<file path="config.mk">
export PLATFORM = ihp-sg13g2
export DESIGN_NAME = alu_responder
export DESIGN_NICKNAME = d
export VERILOG_FILES = /design/src/rtl/alu_resp_pkg.sv /design/src/rtl/alu_resp_core.sv /design/src/rtl/alu_responder.sv
export SDC_FILE = /design/constraint.sdc
export NUM_CORES = 1
export LEC_CHECK = 0
export ABC_CLOCK_PERIOD_IN_PS = 2700
export BUFFER_PORTS_ARGS = -buffer_cell sg13g2_buf_4
export CAP_MARGIN = 5
export CORE_ASPECT_RATIO = 0.5
export CORE_UTILIZATION = 25
export CTS_BUF_LIST = sg13g2_buf_8
export CTS_CLUSTER_DIAMETER = 30
export DETAILED_ROUTE_END_ITERATION = 10
export HOLD_SLACK_MARGIN = 0.05
export PLACE_DENSITY = 0.38
export SLEW_MARGIN = 25
export SYNTH_ARGS = -nofsm -noshare
export SYNTH_HDL_FRONTEND = slang
export SYNTH_SLANG_ARGS = --single-unit
export TNS_END_PERCENT = 30
</file>
<file path="constraint.sdc">
create_clock -name soc_clk -period 2.7 [get_ports soc_clk]
set_clock_uncertainty 0.2 [all_clocks]
set_input_delay 0.135 -clock soc_clk [delete_from_list [all_inputs] [get_ports soc_clk]]
set_output_delay 0.135 -clock soc_clk [all_outputs]
set_load 0.03 [all_outputs]
</file>
<file path="src/rtl/alu_resp_pkg.sv">
// Shared types and widths for the execute-stage ALU responder.
// Latency: n/a (types and constants only).
// Backpressure: n/a. Optional reserved-opcode checking is selected by ALU_RESP_OPCHK_EN.
package alu_resp_pkg;

    localparam int DATA_W  = 32;
    localparam int SHAMT_W = 5;
    localparam int OP_W    = 5;

    typedef enum logic [OP_W-1:0] {
        OP_ADD   = 5'd0,
        OP_SUB   = 5'd1,
        OP_AND   = 5'd2,
        OP_OR    = 5'd3,
        OP_XOR   = 5'd4,
        OP_SLL   = 5'd5,
        OP_SRL   = 5'd6,
        OP_SRA   = 5'd7,
        OP_SLT   = 5'd8,
        OP_SLTU  = 5'd9,
        OP_BEQ   = 5'd10,
        OP_BNE   = 5'd11,
        OP_BLT   = 5'd12,
        OP_BGE   = 5'd13,
        OP_BLTU  = 5'd14,
        OP_BGEU  = 5'd15,
        OP_PASSB = 5'd16
    } alu_op_e;

    typedef enum logic {
        ST_IDLE = 1'b0,
        ST_RESP = 1'b1
    } resp_state_e;

endpackage

</file>
<file path="src/rtl/alu_resp_core.sv">
// Combinational ALU datapath: operands and opcode in, result and four flags out.
// Latency: zero cycles (pure combinational logic).
// Backpressure: none; the caller decides when to register the outputs.
// ALU_RESP_OPCHK_EN defined: opcodes 17-31 raise err with a zero result and clear flags.
// ALU_RESP_OPCHK_EN undefined: opcodes 17-31 behave exactly like ADD and err stays 0.
module alu_resp_core
    import alu_resp_pkg::*;
(
    input  logic [DATA_W-1:0] a_i,
    input  logic [DATA_W-1:0] b_i,
    input  logic [OP_W-1:0]   op_i,
    output logic [DATA_W-1:0] res_o,
    output logic              ovf_o,
    output logic              con_met_o,
    output logic              zero_o,
    output logic              err_o
);

    logic [DATA_W-1:0]        sum;
    logic [DATA_W-1:0]        diff;
    logic signed [DATA_W-1:0] a_s;
    logic [SHAMT_W-1:0]       shamt;
    logic                     lt_s;
    logic                     lt_u;
    logic                     eq;
    logic                     add_ovf;
    logic                     sub_ovf;

    assign sum   = a_i + b_i;
    assign diff  = a_i - b_i;
    assign a_s   = a_i;
    assign shamt = b_i[SHAMT_W-1:0];
    assign lt_s  = $signed(a_i) < $signed(b_i);
    assign lt_u  = a_i < b_i;
    assign eq    = a_i == b_i;

    // Overflow only exists for two's-complement add/subtract.
    assign add_ovf = (a_i[DATA_W-1] == b_i[DATA_W-1]) && (sum[DATA_W-1]  != a_i[DATA_W-1]);
    assign sub_ovf = (a_i[DATA_W-1] != b_i[DATA_W-1]) && (diff[DATA_W-1] != a_i[DATA_W-1]);

    // Opcode decode; branches return A-B so the controller can reuse the difference.
    always_comb begin
        res_o     = '0;
        ovf_o     = 1'b0;
        con_met_o = 1'b0;
        err_o     = 1'b0;
        case (op_i)
            OP_ADD:   begin res_o = sum;  ovf_o = add_ovf; end
            OP_SUB:   begin res_o = diff; ovf_o = sub_ovf; end
            OP_AND:   res_o = a_i & b_i;
            OP_OR:    res_o = a_i | b_i;
            OP_XOR:   res_o = a_i ^ b_i;
            OP_SLL:   res_o = a_i << shamt;
            OP_SRL:   res_o = a_i >> shamt;
            OP_SRA:   res_o = a_s >>> shamt;
            OP_SLT:   begin res_o = {{(DATA_W-1){1'b0}}, lt_s}; con_met_o = lt_s; end
            OP_SLTU:  begin res_o = {{(DATA_W-1){1'b0}}, lt_u}; con_met_o = lt_u; end
            OP_BEQ:   begin res_o = diff; con_met_o = eq;    end
            OP_BNE:   begin res_o = diff; con_met_o = !eq;   end
            OP_BLT:   begin res_o = diff; con_met_o = lt_s;  end
            OP_BGE:   begin res_o = diff; con_met_o = !lt_s; end
            OP_BLTU:  begin res_o = diff; con_met_o = lt_u;  end
            OP_BGEU:  begin res_o = diff; con_met_o = !lt_u; end
            OP_PASSB: res_o = b_i;
            default: begin
`ifdef ALU_RESP_OPCHK_EN
                err_o = 1'b1;
`else
                res_o = sum;
                ovf_o = add_ovf;
`endif
            end
        endcase
    end

    // Zero reflects the final result; an error response reports no flags at all.
    assign zero_o = (res_o == '0) && !err_o;

endmodule

</file>
<file path="src/rtl/alu_responder.sv">
// Responder side of the EX-stage dat_ready/ALU_ready handshake around a combinational ALU.
// Latency: one cycle; results and ALU_ready register on the edge that samples dat_ready rising.
// Backpressure: one capture per dat_ready high phase; ALU_ready holds until dat_ready is sampled low.
// Optional reserved-opcode error reporting is enabled by defining ALU_RESP_OPCHK_EN.
module alu_responder
    import alu_resp_pkg::*;
(
    input  logic              soc_clk,
    input  logic              EX_reset,
    input  logic              dat_ready,
    input  logic [DATA_W-1:0] ALU_dat1,
    input  logic [DATA_W-1:0] ALU_dat2,
    input  logic [OP_W-1:0]   Instruction_to_ALU,
    output logic [DATA_W-1:0] ALU_out,
    output logic              ALU_overflow,
    output logic              ALU_con_met,
    output logic              ALU_zero,
    output logic              ALU_err,
    output logic              ALU_ready
);

    resp_state_e       state_q;
    logic              dat_ready_q;
    logic [DATA_W-1:0] out_q;
    logic              ovf_q;
    logic              con_met_q;
    logic              zero_q;
    logic              err_q;
    logic              ready_q;

    logic [DATA_W-1:0] out_d;
    logic              ovf_d;
    logic              con_met_d;
    logic              zero_d;
    logic              err_d;

    alu_resp_core u_core (
        .a_i       (ALU_dat1),
        .b_i       (ALU_dat2),
        .op_i      (Instruction_to_ALU),
        .res_o     (out_d),
        .ovf_o     (ovf_d),
        .con_met_o (con_met_d),
        .zero_o    (zero_d),
        .err_o     (err_d)
    );

    // Edge detect, handshake FSM and result registers; results persist until the next capture.
    always_ff @(posedge soc_clk or posedge EX_reset) begin
        if (EX_reset) begin
            state_q     <= ST_IDLE;
            dat_ready_q <= 1'b0;
            out_q       <= '0;
            ovf_q       <= 1'b0;
            con_met_q   <= 1'b0;
            zero_q      <= 1'b0;
            err_q       <= 1'b0;
            ready_q     <= 1'b0;
        end else begin
            dat_ready_q <= dat_ready;
            case (state_q)
                ST_IDLE: begin
                    if (dat_ready && !dat_ready_q) begin
                        out_q     <= out_d;
                        ovf_q     <= ovf_d;
                        con_met_q <= con_met_d;
                        zero_q    <= zero_d;
                        err_q     <= err_d;
                        ready_q   <= 1'b1;
                        state_q   <= ST_RESP;
                    end
                end
                ST_RESP: begin
                    if (!dat_ready) begin
                        ready_q <= 1'b0;
                        state_q <= ST_IDLE;
                    end
                end
                default: begin
                    ready_q <= 1'b0;
                    state_q <= ST_IDLE;
                end
            endcase
        end
    end

    assign ALU_out      = out_q;
    assign ALU_overflow = ovf_q;
    assign ALU_con_met  = con_met_q;
    assign ALU_zero     = zero_q;
    assign ALU_err      = err_q;
    assign ALU_ready    = ready_q;

endmodule

</file>
== Word level (Yosys, flattened, before mapping) ==
Index checks and enable logic that the tools add are counted.
Widths: inputs -> output; s select.

* Reduce and logical (&&, ||, !) cells: 14
* Muxes and demuxes: 9
* Equality and inequality tests: 23
* Shift-type cells: 3
* $add $sub $neg: 2
* Magnitude comparators: 2
* Bitwise logic cells: 4

{| class="wikitable"
|+ Operator list
! operator !! number
|-
| $pmux 32 s10 || 1
|-
| $lt 32x32->1 || 2
|-
| $eq 5x4->1 const B || 8
|-
| $add 32x32->32 || 1
|-
| $and 32x32->32 || 1
|-
| $eq 32x32->1 || 1
|-
| $logic_not 32->1 || 1
|-
| $or 32x32->32 || 1
|-
| $shl 32x5->32 || 1
|-
| $shr 32x5->32 || 1
|-
| $sshr 32x5->32 || 1
|-
| $sub 32x32->32 || 1
|-
| $xor 32x32->32 || 1
|-
| $eq 5x3->1 const B || 4
|-
| $reduce_or 15->1 || 1
|-
| $eq 5x2->1 const B || 2
|-
| $reduce_or 7->1 || 1
|-
| $pmux 1 s2 || 3
|-
| $pmux 1 s6 || 1
|-
| $eq 5x1->1 const B || 1
|-
| $eq 5x5->1 const B || 1
|-
| $logic_not 1->1 || 4
|-
| $mux 1 || 4
|-
| $ne 2x2->1 const B || 2
|-
| 6 further kinds || 12
|}

* Word-level logic and storage cells: 64
* Input port bits: 72
* Bits in registers: 38

== Longest topological paths before layout ==
Gate-level depths: netlist of run 1.

* Depth in word-level cells: 4
* Mapped depth: 20
* Depth with buffers taken out: 13

== Cells and area by module ==
From an unflattened synthesis of run 1, not the netlist that was laid out.

* Cells, all modules: 1,785
* Area, all modules: 20,902.5 um^2

{| class="wikitable"
|+ Modules (own cells, without submodules)
! module !! sequential area each (um^2) !! cells an instance !! area each (um^2) !! times used
|-
| alu_resp_core || 0.0 || 1,698 || 18,099.2 || 1
|-
| alu_responder || 1,910.6 || 87 || 2,803.2 || 1
|}

== Worst setup path before layout of run 1 ==
Ideal clock, no wire load.

* Kind: input to register
* From: input ALU_dat1[0]
* To: register zero_q (netlist: ALU_zero)
* Path slack: 0.212 ns
* Cell stages on the path: 19
* Library setup time: 0.129 ns
* Required time: 2.371 ns
* Arrival: 2.159 ns
* Path through: buf_8 buf_8 nand3_1 a221oi_1 buf_2 a21o_1 buf_4 nand3_1 buf_4 and2_1 buf_8 a221oi_1 xnor2_1 a221oi_1 and4_1 nand4_1 nor4_2 nand3b_1 o21ai_1

* Longest elaborated chain between the ends: 3
* Elaborated cells on any way between the ends: 12
* Those cells by class: add/sub (2); order compare (2); shift (3); mux (1); bitwise (3); reduce/logical (1)

{| class="wikitable"
|+ Ends and longest elaborated chain
! element !! line !! RTL
|-
| from (decl) || alu_responder.sv:11 || <nowiki>input logic [DATA_W-1:0] ALU_dat1,</nowiki>
|-
| $add 32x32->32, or another cell as far along || alu_resp_core.sv:29 || <nowiki>assign sum = a_i + b_i;</nowiki>
|-
| $pmux 32 s10 * || alu_resp_core.sv:47 || <nowiki>case (op_i)</nowiki>
|-
| $logic_not 32->1 * || alu_resp_core.sv:77 || <nowiki>assign zero_o = (res_o == '0) && !err_o;</nowiki>
|-
| to (signal assigned) || alu_responder.sv:67 || <nowiki>zero_q <= zero_d;</nowiki>
|-
| to (decl) || alu_responder.sv:27 || <nowiki>logic zero_q;</nowiki>
|}

Mark *: on every way between the ends. The rest lies on a longest branch, timed or not.
A chain may end at the register's enable or synchronous reset.

== Worst setup path in the final report of run 1 ==
* From: input ALU_dat2[0]
* To: register zero_q (netlist: ALU_zero)

* Longest elaborated chain between the ends: 3
* Elaborated cells on any way between the ends: 12
* Those cells by class: add/sub (2); order compare (2); shift (3); mux (1); bitwise (3); reduce/logical (1)

{| class="wikitable"
|+ Ends and longest elaborated chain
! element !! line !! RTL
|-
| from (decl) || alu_responder.sv:12 || <nowiki>input logic [DATA_W-1:0] ALU_dat2,</nowiki>
|-
| $add 32x32->32, or another cell as far along || alu_resp_core.sv:29 ||
|-
| $pmux 32 s10 * || alu_resp_core.sv:47 ||
|-
| $logic_not 32->1 * || alu_resp_core.sv:77 ||
|}

Marked as above.

==> impl_summary.md, run 1 <==
Timing
For the pin with the worst max-slew slack, the measured transition is 0.4306 ns. The worst path uses 112.8% of the clock period. The clock period minus final worst setup slack is 3.045 ns. Setup repair after global routing could not meet its margin everywhere. The number of max-slew violations in the final report is 0. Setup violations remaining at the end of the flow were counted as 3. Across all setup checks in the final design, the least slack found is -0.3451 ns. The maximum operating frequency is 328.4 MHz. The hold violation total from the final report is 0. The tightest slew margin relative to the limit is 82.83%. The smallest hold slack is 0.06499 ns. The number of max-fanout violations in the final report is 0.

Setup path
In this run the worst path has a maximum fanout of 8. The required time reported for the critical path endpoint is 2.54 ns. Traced cell by cell, the critical path runs through buf_16 -> buf_16 -> buf_16 -> buf_1 -> buf_1 -> mux2_2 -> mux4_1 -> a22oi_1 -> inv_1 -> a22oi_1 -> nand4_1 -> nor4_2 -> nand4_1 -> nor4_2 -> nand4_1 -> buf_4 -> nor4_2 -> nand3b_1 -> o21ai_1. Measured in cells, the most critical reg-to-reg path has a length of 12. The flop-to-flop setup slack is 0.11 ns. The arrival time at the worst endpoint is 2.89 ns. In this design, the largest share of critical-path delay is due to simple AND/OR/NAND/NOR gates. The number of buffers and inverters on the critical path is 7. The capture point of the worst reg-to-reg path is ALU_zero$_DFFE_PP0P_. For this run, the slowest stage of the critical path takes 0.30 ns. Among all stages on the critical path, the largest delay is contributed by sg13g2_nand4_1. STA classifies the critical path endpoint as a register.

The kind of start point of the critical path is a primary input. The setup path with the least slack is of type in2reg. The startpoint of the lowest-slack register-to-register path is state_q$_DFF_PP0_.

Die
The top-level I/O count is 109. The die covers 0.1132 mm². The number of standard-cell rows in the floorplan is 55. The flow inserted 0 tap cells. The height of the die is 246.9 µm.

The core region is 0.08802 mm². The die width is 458.7 µm. Once the floorplan was initialized, standard cells occupied 25.50% of the core.

Logic synthesis
The share of synthesized area in the top cell type comes to 11.00%. Sorting the synthesized cells by area gives the leading types as sg13g2_mux2_1 11%, sg13g2_o21ai_1 8.7%, sg13g2_dfrbpq_1 8.3%. The synthesized design spends more area on one cell type than any other, namely sg13g2_mux2_1. The net count of the mapped netlist is 1993. In the synthesized netlist, the number of instances is 1921. Measured against the total synthesized area, the mux share comes to 18.30%. The post-synthesis compound-gate area fraction is 22.91%.

The distinct cell type count of the synthesized netlist is 40. Sequential cells were found to cover 8.295% of the synthesized design area. In the synthesized netlist the dominant register cell turns out to be sg13g2_dfrbpq_1. The average cell area after synthesis is 11.68 µm². For this run, the number of Yosys warnings is 1.

The synthesized cell area is 0.02244 mm². The xor and xnor fraction of the mapped netlist area is 3.816%. After synthesis the netlist holds a flip-flop and latch count of 38. After synthesis, the largest family of logic cells by area is simple AND/OR/NAND/NOR gates. Of the total synthesized cell area, the portion taken by AND, OR, NAND and NOR gates is 31.90%.

Placement
The final weighted congestion in routability-driven placement is 0.5966. The pre-CTS worst setup slack is -1.172 ns. During placement, the flow inserted port buffers numbering 107.

The half-perimeter wire length of the detailed placement result is 86710 µm. The placed instance count is 2686.

Global routing
The aggregate global-route resource usage is 10.87%. The first-pass GRT wire length is 138600 µm. Entering global routing, the biggest net connects 9 pins. The number of global-route vias before repair came to 17640.

The number of antenna violations at the first check in global routing is 0. The residual overflow from global routing is 0.

Pwr
Power comes to 3.904 mW. In this run the static leakage power is 3738 nW. The worst-case IR drop observed on VDD is 0.003120 V. The areal power density over the cells is 129.2 mW/mm².

CTS
The clock-pin transition on the worst setup and hold timing paths is 0.03 ns. The number of clock buffers added by TritonCTS is 9. The worst-case clock buffer depth is 2. TritonCTS built the clock tree. For the worst-skew pair, the clock arrives at the later sink with an insertion delay of 0.17 ns. The clock tree synthesis step divided the H-tree into 3 levels. The root cell of the clock tree is sg13g2_buf_8.

The number of clock sinks is 38.

Drt
The detail route stage leaves a number of antenna-violating nets equal to 0. For this run, design rule violations remaining after detail routing come to 0. The Metal4 wirelength from detailed routing is 3555 µm.

Detailed routing inserted a total of 17060 vias. Using the TritonRoute via totals, the vias-per-cell ratio works out to 6.259. For this run, the detailed router's first-pass iteration total came to 5. The first routing iteration left 1116 violations.

The routed length on Metal2 is 42590 µm. The sum of routed wire length over all layers is 97870 µm. Summed over all nets, wire length on Metal3 after detailed routing comes to 51540 µm. After detailed routing, the average wire length per cell comes to 35.90 µm.

Finish
In the final layout, the share of cells above drive strength 1 is 15.88%. The area of combinational cells with multiple inputs is 0.01741 mm². The number of filler instances in the final layout is 6174. Summing all flip-flop and latch instances after layout gives 0.001862 mm². For this run, the post-layout net count is 2798. The number of antenna diodes is 0.

Excluding fillers, the count of instances in the completed layout stands at 2726. Cells fill 34.32% of the core in the end. Compared with the post-synthesis result, the final layout area differs by 34.60%.

Flow run
The total of max-cap violations is 0.

Run status
The final reports fail on negative setup slack. The flow ran to the end, but the final reports show violations.

Hold path
The number of stages on the worst hold path is 4. The path with the worst hold slack has its endpoint at ALU_overflow$_DFFE_PP0P_. The worst hold path startpoint is ALU_dat2[31].

The kind of path behind the tightest hold check is in2reg.
-- cells in the final DEF (no fill, tap or decap), types with 51 or more instances in the layout --
cell type        instances
sg13g2_buf_4           154
sg13g2_nand2_1         177
sg13g2_o21ai_1         215
sg13g2_buf_8            60
sg13g2_nor3_1           71
sg13g2_inv_1            61
sg13g2_a22oi_1          51
sg13g2_mux2_1          128
sg13g2_nand2b_1         53
sg13g2_nor2_1          145
sg13g2_buf_2           160
sg13g2_nand3_1          77
sg13g2_a221oi_1         73
sg13g2_buf_1           708
sg13g2_a21oi_1         120
sg13g2_and2_1           55
-- Yosys cell counts, types with 2 or more instances --
cell type and count:
sg13g2_o21ai_1 215, sg13g2_nand2_1 178, sg13g2_nor2_1 146, sg13g2_buf_1 138, sg13g2_mux2_1 136, sg13g2_a21oi_1 121
sg13g2_buf_2 83, sg13g2_nand3_1 77, sg13g2_nor3_1 74, sg13g2_a221oi_1 73, sg13g2_inv_1 60, sg13g2_and2_1 55
sg13g2_nand2b_1 54, sg13g2_a22oi_1 51, sg13g2_mux4_1 43, sg13g2_buf_4 41, sg13g2_nand4_1 40, sg13g2_nor4_1 39
sg13g2_dfrbpq_1 38, sg13g2_xnor2_1 35, sg13g2_or2_1 33, sg13g2_a21o_1 31, sg13g2_nor2b_1 25, sg13g2_buf_8 24
sg13g2_xor2_1 24, sg13g2_or4_1 14, sg13g2_and3_1 13, sg13g2_and4_1 11, sg13g2_or3_1 11, sg13g2_nand3b_1 10
sg13g2_nor4_2 7, sg13g2_a21oi_2 4, sg13g2_nand2_2 4, sg13g2_inv_2 3, sg13g2_nor2_2 3, sg13g2_a21o_2 2
sg13g2_nor2b_2 2
-- power breakdown --
part	total, mW	internal (mW)	switching (mW)
Sequential	0.994	0.940	0.0542
Combinational	2.51	1.12	1.38
Clock	0.403	0.247	0.153
-- metrics by stage --
stage | setup TNS, ns | cell area (µm²)
2_1_floorplan | 0 | 22440
3_3_place_gp | -2.397 | 29170
3_5_place_dp | -2.482 | 29180
4_1_cts | -0.6235 | 30000
5_1_grt | -1.577 | 30210
6_report | -0.4938 | 30210
-- state kept, by name, summed over array words and instances, names as in the netlist --
register / cells
state_q: 1
ALU_out: 32
ALU_con_met: 1
ALU_zero: 1
ALU_ready: 1
ALU_overflow: 1
dat_ready_q: 1
-- worst reg2reg max path: stages, from the launching register on --
cell and delay (ns):
sg13g2_dfrbpq_1 0.19, sg13g2_nor2_1 0.12, sg13g2_and2_1 0.21, sg13g2_nand4_1 0.20, sg13g2_a221oi_1 0.21, sg13g2_and3_1 0.20, sg13g2_nand4_1 0.18, sg13g2_nor4_1 0.15
sg13g2_nand4_1 0.27, sg13g2_buf_4 0.15, sg13g2_nor4_2 0.18, sg13g2_nand3b_1 0.11, sg13g2_o21ai_1 0.09
-- routing by layer --
layer	track usage (%)	vias up	share of wire, %
Metal5	0.03302	-	0.19
Metal4	0.4152	22	3.6
Metal3	21.03	427	53
Metal2	21.96	8082	44
Metal1	-	8530	-
-- logic make-up after synthesis --
| kind of cell | count (synthesis) |
|---|---|
| compound gates | 497 |
| mux | 179 |
| flops | 38 |
| buf+inv | 350 |
| simple gates | 797 |
| xor+xnor | 59 |
| other cells | 1 |
-- cell type report --
class / count / area share, %
Clock buffer: 9 / 0.7027
Clock inverter: 2 / 0.03604
Inverter: 63 / 1.159
Multi-Input combinational cell: 1532 / 57.62
Sequential cell: 38 / 6.162
Tie cell: 1 / 0.02402
Timing Repair Buffer: 1081 / 34.30
-- how the worst max path moves through the flow --
| stage | startpoint | endpoint | slack, ns | cells after the start |
|---|---|---|---|---|
| after floorplan | ALU_dat1[0] | ALU_zero$_DFFE_PP0P_ | 0.21 | 19 |
| after global placement | ALU_dat2[0] | ALU_zero$_DFFE_PP0P_ | -1.11 | 18 |
| after detailed placement | ALU_dat2[1] | ALU_zero$_DFFE_PP0P_ | -1.17 | 19 |
| after CTS | ALU_dat2[0] | ALU_zero$_DFFE_PP0P_ | -0.27 | 20 |
| after global routing | ALU_dat2[0] | ALU_zero$_DFFE_PP0P_ | -0.47 | 19 |
| final | ALU_dat2[0] | ALU_zero$_DFFE_PP0P_ | -0.35 | 19 |
-- what timing repair did --
action / 4_1_cts / 5_1_grt
gates resized for setup: 51 / 32
setup buffers: 18 / 10
pin swaps: 21 / 41
setup endpoints to repair: 5 / 7
hold buffers: 1 / 0
cloned: 0 / 0
endpoints found under the hold margin: 3 / 0
(Power assumes the default switching activity.)
==> run 2: changes to the inputs <==
==> constraint.sdc (replaced) <==
create_clock -name soc_clk -period 2.7 [get_ports soc_clk]
set_clock_uncertainty 0.2 [all_clocks]
set_input_delay 0.405 -clock soc_clk [delete_from_list [all_inputs] [get_ports soc_clk]]
set_output_delay 0.405 -clock soc_clk [all_outputs]
set_load 0.03 [all_outputs]
==> run 2 against run 1 <==
  * The run still ends with negative setup slack unresolved
  * Via count rose by 1.6%
  * Clock-buffer cell count did not move
  * Final area rose by 1.4%
  * Power rose by 0.96%
  * First-iteration DRC count fell by 0.45%
  * Wire length rose by 0.71%
  * Worst setup slack got worse by 0.15 ns
  * Largest cell class unchanged
==> impl_summary.md, run 2 (synthesis results as in run 1) <==
CTS
The number of clock sinks is 38. TritonCTS built the clock tree. The root cell of the clock tree is sg13g2_buf_8. The worst-case clock buffer depth is 2.

Clock-pin slew was measured on the worst setup and hold paths at 0.03 ns. Clock latency on the worst-skew pair, taken at its later pin, is 0.17 ns. The H-tree was split into 3 levels. The total CTS buffers is 9.

Pwr
The areal power density over the cells is 128.7 mW/mm². The fraction of power consumed by the clock network is 10.2%. The leakage power of the design is 3712 nW. The relative contribution of combinational cells to total power is 64.6%. IR analysis of the VDD net gives a maximum drop of 0.005532 V. Net switching is 40.57% of the power. The net switching power is 1.599 mW. The internal power consumption is 2.339 mW. The total power of the final layout is 3.942 mW.

The sequential cell fraction of total power is 25.2%.

Run status
The checks that failed: negative setup slack. The flow ran to the end, but the final reports show violations.

Timing
The number of max-slew violations in the final report is 0. After layout, the worst path uses 118.5% of the clock period. The tightest slew margin relative to the limit is 82.46%.

Setup violations remaining at the end of the flow were counted as 7. The smallest setup slack after layout is -0.5001 ns. The pin slew with the least headroom to its limit is 0.4398 ns.

The number of max-fanout violations in the final report is 0. The hold violation total from the final report is 0. The clock period minus final worst setup slack is 3.200 ns.

Derived from the worst setup path, the maximum achievable clock frequency is 312.5 MHz. Setup repair after global routing could not meet its margin everywhere.

Drt
The count of nets left with antenna violations once routing finished came out at 0. The via count normalized by instance count is 6.240. The detailed-route DRC error count is 0. For this block, the initial DRC count from the detailed router was 1111. The routed design has 98570 µm of wire.

The first detailed-routing pass took 5 iterations. Dividing the detail-routed wire length by the instance count gives 35.48 µm. The total number of vias is 17340.

Setup path
Traced cell by cell, the critical path runs through buf_8 -> inv_1 -> buf_1 -> buf_8 -> buf_8 -> buf_8 -> mux2_1 -> mux2_1 -> a22oi_1 -> nand4_1 -> buf_4 -> nor4_2 -> buf_2 -> nand4_1 -> nor4_2 -> nand4_1 -> buf_4 -> nor4_2 -> nand3b_1 -> o21ai_1. The type of the setup path with the least slack is in2reg. The largest single stage delay on the critical path is 0.22 ns. The required time reported for the critical path endpoint is 2.54 ns. The worst-path cell with the longest stage delay is sg13g2_nand4_1.

The most numerous cell type found on the critical path is sg13g2_buf_8. Along the worst path, the maximum fanout reaches 8. STA puts the critical path data arrival time at 3.04 ns.

STA classifies the critical path startpoint as a primary input. STA classifies the critical path endpoint as a register.

Die
The initial cell density of the core is 25.50%. The area of the die is 0.1132 mm². The top-level I/O count is 109. Across the placement rows, the number of tap cells is 0. The die is 458.7 µm wide. In this run the standard cell core region covers 0.08802 mm².

The number of standard-cell rows in the floorplan is 55. The height of the die is 246.9 µm.

Hold path
In this run the worst hold path is classified as reg2reg.

Placement
Buffers placed on the I/O ports in this run total 107. The half-perimeter wire length of the detailed placement result is 87090 µm. The placed instance count is 2714. Routability-driven placement finished with a final weighted congestion of 0.5862.

Finish
The layout cell share with drive strength beyond 1 is 15.87%. The flip-flop count of the largest register after layout is 32. At the end of the flow the core is filled with cells to 34.81%.

Excluding fillers, the count of instances in the completed layout stands at 2778. In the layout the commonest cells are 767 x sg13g2_buf_1, 215 x sg13g2_o21ai_1, 176 x sg13g2_nand2_1, 163 x sg13g2_buf_2, 150 x sg13g2_buf_4. 0 antenna diodes ended up in the layout.

The area added between synthesis and finish is 36.51%. The most frequent standard cell in the layout excluding fill and tap cells is sg13g2_buf_1. The number of nets in the layout is 2850.

Global routing
The aggregate global-route resource usage is 11.00%. The first-pass GRT wire length is 140400 µm. The number of antenna violations at the first check in global routing came to 0. The number of global-route vias before repair came to 17870. The largest net degree at the start of global routing is 9.

After global routing the overflow that remains totals 0.

Flow run
The tool flagged a number of max-cap violations equal to 0.
-- run 2: cell types whose count changed in the layout (fill, tap and decap cells not counted), sizes merged --
cell	delta
buf	+53
dlygate4sd3	-1
-- run 2: final timing paths --
path                                         start                      end  slack [ns]  depth (start not counted)
max                                    ALU_dat2[1]     ALU_zero$_DFFE_PP0P_       -0.50                         20
min                        ALU_out[26]$_DFFE_PP0P_  ALU_out[26]$_DFFE_PP0P_        0.08                          2
max reg2reg                      state_q$_DFF_PP0_     ALU_zero$_DFFE_PP0P_        0.21                         12
min reg2reg                ALU_out[26]$_DFFE_PP0P_  ALU_out[26]$_DFFE_PP0P_        0.08                          2
max in group asynchronous                 EX_reset  ALU_con_met$_DFFE_PP0P_        1.44                          4
min in group asynchronous                 EX_reset  ALU_out[11]$_DFFE_PP0P_        0.38                          2
-- run 2: final cells by class --
class / count / area, µm²
Clock buffer: 9 / 212.3
Clock inverter: 2 / 10.89
Fill cell: 6163 / 57380
Inverter: 63 / 352.0
Multi-Input combinational cell: 1532 / 17480
Sequential cell: 38 / 1862
Tie cell: 1 / 7.258
Timing Repair Buffer: 1133 / 10710
-- run 2: power by group through the flow --
stage	logic, mW	registers [mW]	clock network, mW
final	2.54	0.995	0.402
after detailed placement	2.42	1.00	0
after CTS	2.49	1.00	0.409
after global routing	2.73	1.01	0.432
after global placement	2.42	1.01	0
after floorplan	1.19	1.11	0
-- run 2: per-stage QoR --
step	TNS (ns)	setup slack (ns)	cell area [µm²]	hold WS, ns
after global routing	-2.122	-0.6331	30640	0.09097
after floorplan	0	0.001462	22450	0.06729
final	-1.132	-0.5001	30640	0.08452
after global placement	-4.044	-1.124	29300	0.07781
after CTS	-1.092	-0.5211	30370	0.08652
after detailed placement	-4.275	-1.103	29300	0.07714
-- run 2: timing repair --
action / CTS / global route
pin swaps: 56 / 26
setup buffers: 43 / 16
hold buffers: 0 / 0
resized for setup: 87 / 20
setup endpoints to repair: 10 / 11
-- run 2: critical path: cells and delay by family --
family | cells | cell delay [ns]
mux | 2 | 0.37
buf+inv | 9 | 0.90
simple gates | 7 | 1.10
compound gates | 2 | 0.27
-- run 2: routing by layer --
layer   routed length [µm]  GRT usage, %  vias to the layer above  share of wire (%)
Metal5                  80             0                        -              0.081
Metal2               43120         22.61                     8190                 44
Metal4                3103      0.007348                        4                3.1
Metal3               52270         21.32                      505                 53
Metal1                   -             -                     8636                  -
==> run 3: changes to the inputs <==
--- a/config.mk
+++ b/config.mk
@@ -8,13 +8,14 @@
 export ABC_CLOCK_PERIOD_IN_PS = 2700
 export BUFFER_PORTS_ARGS = -buffer_cell sg13g2_buf_4
 export CAP_MARGIN = 5
-export CORE_ASPECT_RATIO = 0.5
 export CORE_UTILIZATION = 25
 export CTS_BUF_LIST = sg13g2_buf_8
 export CTS_CLUSTER_DIAMETER = 30
 export DETAILED_ROUTE_END_ITERATION = 10
 export HOLD_SLACK_MARGIN = 0.05
 export PLACE_DENSITY = 0.38
+export SETUP_SLACK_MARGIN = 0.2
+export SKIP_CTS_REPAIR_TIMING = 1
 export SLEW_MARGIN = 25
 export SYNTH_ARGS = -nofsm -noshare
 export SYNTH_HDL_FRONTEND = slang
==> run 3 against run 2 <==
  * The run still ends with negative setup slack unresolved
  * Die area fell by 1.1%
  * Clock-buffer cell count did not move
  * Cell count fell by 3.2%
  * Hold slack got worse by 0.00067 ns
  * Non-clock buffer count fell by 88
  * Sequential cell count did not move
  * First-iteration DRC count rose by 15%
  * Combinational power fell by 6%
  * Worst setup slack improved by 0.050 ns
  * Core utilization fell by 1.3 points
  * Power fell by 2.9%
  * Largest power group unchanged
==> impl_summary.md, run 3 (synthesis results as in run 1) <==
Global routing
The global-route track usage on Metal3 is 18.25%. After global routing the overflow that remains totals 0. Entering global routing, the biggest net connects 9 pins. Global routing used 0.5257% of the available Metal4 tracks.

The number of global-route vias before repair is 17270. Across every metal layer, demand over resource in global routing totals 10.98%. The Metal2 capacity usage during global routing is 25.79%. In this run the most used layer during global routing was Metal2. The number of antenna violations at the first check in global routing came to 0.

The first-pass GRT wire length is 136700 µm.

Hold path
Along the worst hold path, the cell count comes to 2. The tightest min-delay check is of the reg2reg type.

Die
The initial cell density of the core is 25.46%. The tapcell count is 0. The number of standard-cell rows in the floorplan is 78. The area of the die is 0.1120 mm². 109 I/O pins were placed. The placeable core area is 0.08817 mm². The die width is 334.6 µm. Measured along the y axis, the die boundary spans 334.6 µm.

Finish
The layout cell share with drive strength beyond 1 is 14.72%. The final core utilization is 33.50%. The library cell used most frequently in the layout, excluding fill and tap cells, is sg13g2_buf_1.

The flip-flop count of the largest register after layout is 32. The finished layout holds 2690 standard cells, fillers aside. The repair_antennas step left the layout with diodes totalling 0. Compared with the post-synthesis result, the final layout area differs by 31.59%. Leaving out fill and tap cells, the most frequent cells in the layout are 717 x sg13g2_buf_1, 215 x sg13g2_o21ai_1, 178 x sg13g2_nand2_1, 149 x sg13g2_buf_4, 145 x sg13g2_nor2_1. Summing all multi-input logic gate instances after layout gives 0.01747 mm². The net count of the finished layout is 2762. The number of filler instances in the final layout is 6225.

Summing all flip-flop and latch instances after layout gives 0.001862 mm².

Pwr
The leakage power of the design is 3773 nW. For this design the ratio of total power to cell area is 129.6 mW/mm². The design draws 3.829 mW. The worst supply voltage drop on vdd is 0.008742 V.

Timing
For the pin with the worst max-slew slack, the measured transition is 0.6156 ns. Setup violations remaining at the end of the flow were counted as 6. The number of max-fanout violations in the final report is 0. Hold is met by 0.08385 ns. The tightest slew margin relative to the limit is 75.45%. Across all setup checks in the final design, the least slack found is -0.4497 ns.

The clock period minus final worst setup slack is 3.150 ns. Based on the critical path, the design can be clocked at up to 317.5 MHz. Setup repair after global routing could not meet its margin everywhere.

The hold violation total from the final report is 0. The number of max-slew violations in the final report is 0. Dividing the final minimum period by the clock period gives 116.7%.

Flow run
The tool flagged a number of max-cap violations equal to 0.

CTS
Clock tree synthesis inserted a total of 9 buffers. Clock tree synthesis found a total of 38 sinks. The CTS tree is built. The clock-pin transition on the worst setup and hold timing paths is 0.04 ns. CTS placed an instance of sg13g2_buf_8 at the clock tree root. The insertion delay to the later sink of the worst-skew pair is 0.19 ns. The clock passes through at most 2 buffers. CTS built an H-tree with a depth of 3.

Placement
In this run, placement finished with an instance count of 2651. The half-perimeter wire length of the detailed placement result is 83820 µm. The count of buffers added on input and output ports is 107. At the end of routability-driven placement, the weighted congestion stood at 0.5863.

Drt
The first routing iteration left 1275 violations. After detailed routing, the number of vias per cell comes to 6.504. The detailed-route DRC error count is 0. The number of routed nets with antenna violations is 0. Wires add up to 96530 µm. The number of optimization iterations in the first detailed-route pass is 5. The total number of vias is 17500. After detailed routing, the average wire length per cell comes to 35.88 µm.

Setup path
In this run the worst path has a maximum fanout of 8. For this run, the slowest stage of the critical path takes 0.29 ns. The instance count on the critical path is 19. The kind of start point of the critical path is a primary input.

The required time reported for the critical path endpoint is 2.57 ns. Walking the worst path, the cells encountered are buf_4 -> inv_1 -> buf_1 -> buf_2 -> buf_2 -> mux4_1 -> nand2_1 -> nand3_1 -> a221oi_1 -> nand2_1 -> nor4_2 -> buf_2 -> nand4_1 -> nor4_2 -> nand4_1 -> buf_4 -> nor4_2 -> nand3b_1 -> o21ai_1. The worst setup path is captured at a register. The depth of the worst register-to-register path is 13. The arrival time at the worst endpoint is 3.02 ns. The cell family contributing the most delay on the critical path is simple AND/OR/NAND/NOR gates. The worst-path cell with the longest stage delay is sg13g2_mux4_1.

The worst setup path is of the in2reg kind. Together, buffers and inverters on the worst path number 7. The flop-to-flop setup slack is 0.17 ns.

Run status
The checks that failed: negative setup slack. The flow ran to the end, but the final reports show violations.
run 3: changes by cell type in the layout (fill, tap and decap cells not counted), moves of 4 or more:
cell            previous run  this run
sg13g2_buf_2             163       140
sg13g2_nor2b_2             9         3
sg13g2_buf_1             767       717
sg13g2_buf_16             11         3
sg13g2_nor2b_1            18        24
sg13g2_a21oi_2             8        12
sg13g2_buf_8              51        45
sg13g2_a21oi_1           117       113
run 3: worst paths after layout:
path                                          from                       to
min in group asynchronous                 EX_reset  ALU_out[20]$_DFFE_PP0P_
hold / removal             ALU_out[22]$_DFFE_PP0P_  ALU_out[22]$_DFFE_PP0P_
setup / recovery                       ALU_dat2[1]     ALU_zero$_DFFE_PP0P_
setup reg to reg                 state_q$_DFF_PP0_     ALU_zero$_DFFE_PP0P_
max in group asynchronous                 EX_reset  ALU_out[10]$_DFFE_PP0P_
hold reg to reg            ALU_out[22]$_DFFE_PP0P_  ALU_out[22]$_DFFE_PP0P_
run 3: metrics by stage:
stage                     cell area [µm²]  TNS (ns)  worst slack, ns
after CTS                           28770    -2.501          -0.7582
after floorplan                     22500         0          0.02504
final                               29530    -1.574          -0.4497
after global routing                29530    -2.590          -0.5575
after global placement              28550    -6.305           -1.023
after detailed placement            28550    -6.403          -0.9903
run 3: layout make-up:
class,count,area share (%)
clock inverter,2,0.03686
clock buffer,9,0.7188
multi-input combinational,1532,59.14
sequential,38,6.303
timing repair buffer,1045,32.58
tie,1,0.02457
inverter,63,1.198
run 3: tightest hold or removal path, stage by stage, from the launching register on:
cell and delay, ns:
sg13g2_dfrbpq_1 0.18, sg13g2_nand2_1 0.04, sg13g2_o21ai_1 0.04
run 3: power by group:
group	internal [mW]	switching [mW]	total (mW)
sequential	0.940	0.0514	0.991
combinational	1.08	1.32	2.40
clock	0.247	0.189	0.439
run 3: routing by layer:
layer	wire (µm)	vias to the layer above
Metal5	282	-
Metal4	6246	25
Metal3	44360	714
Metal2	45640	8300
Metal1	-	8458
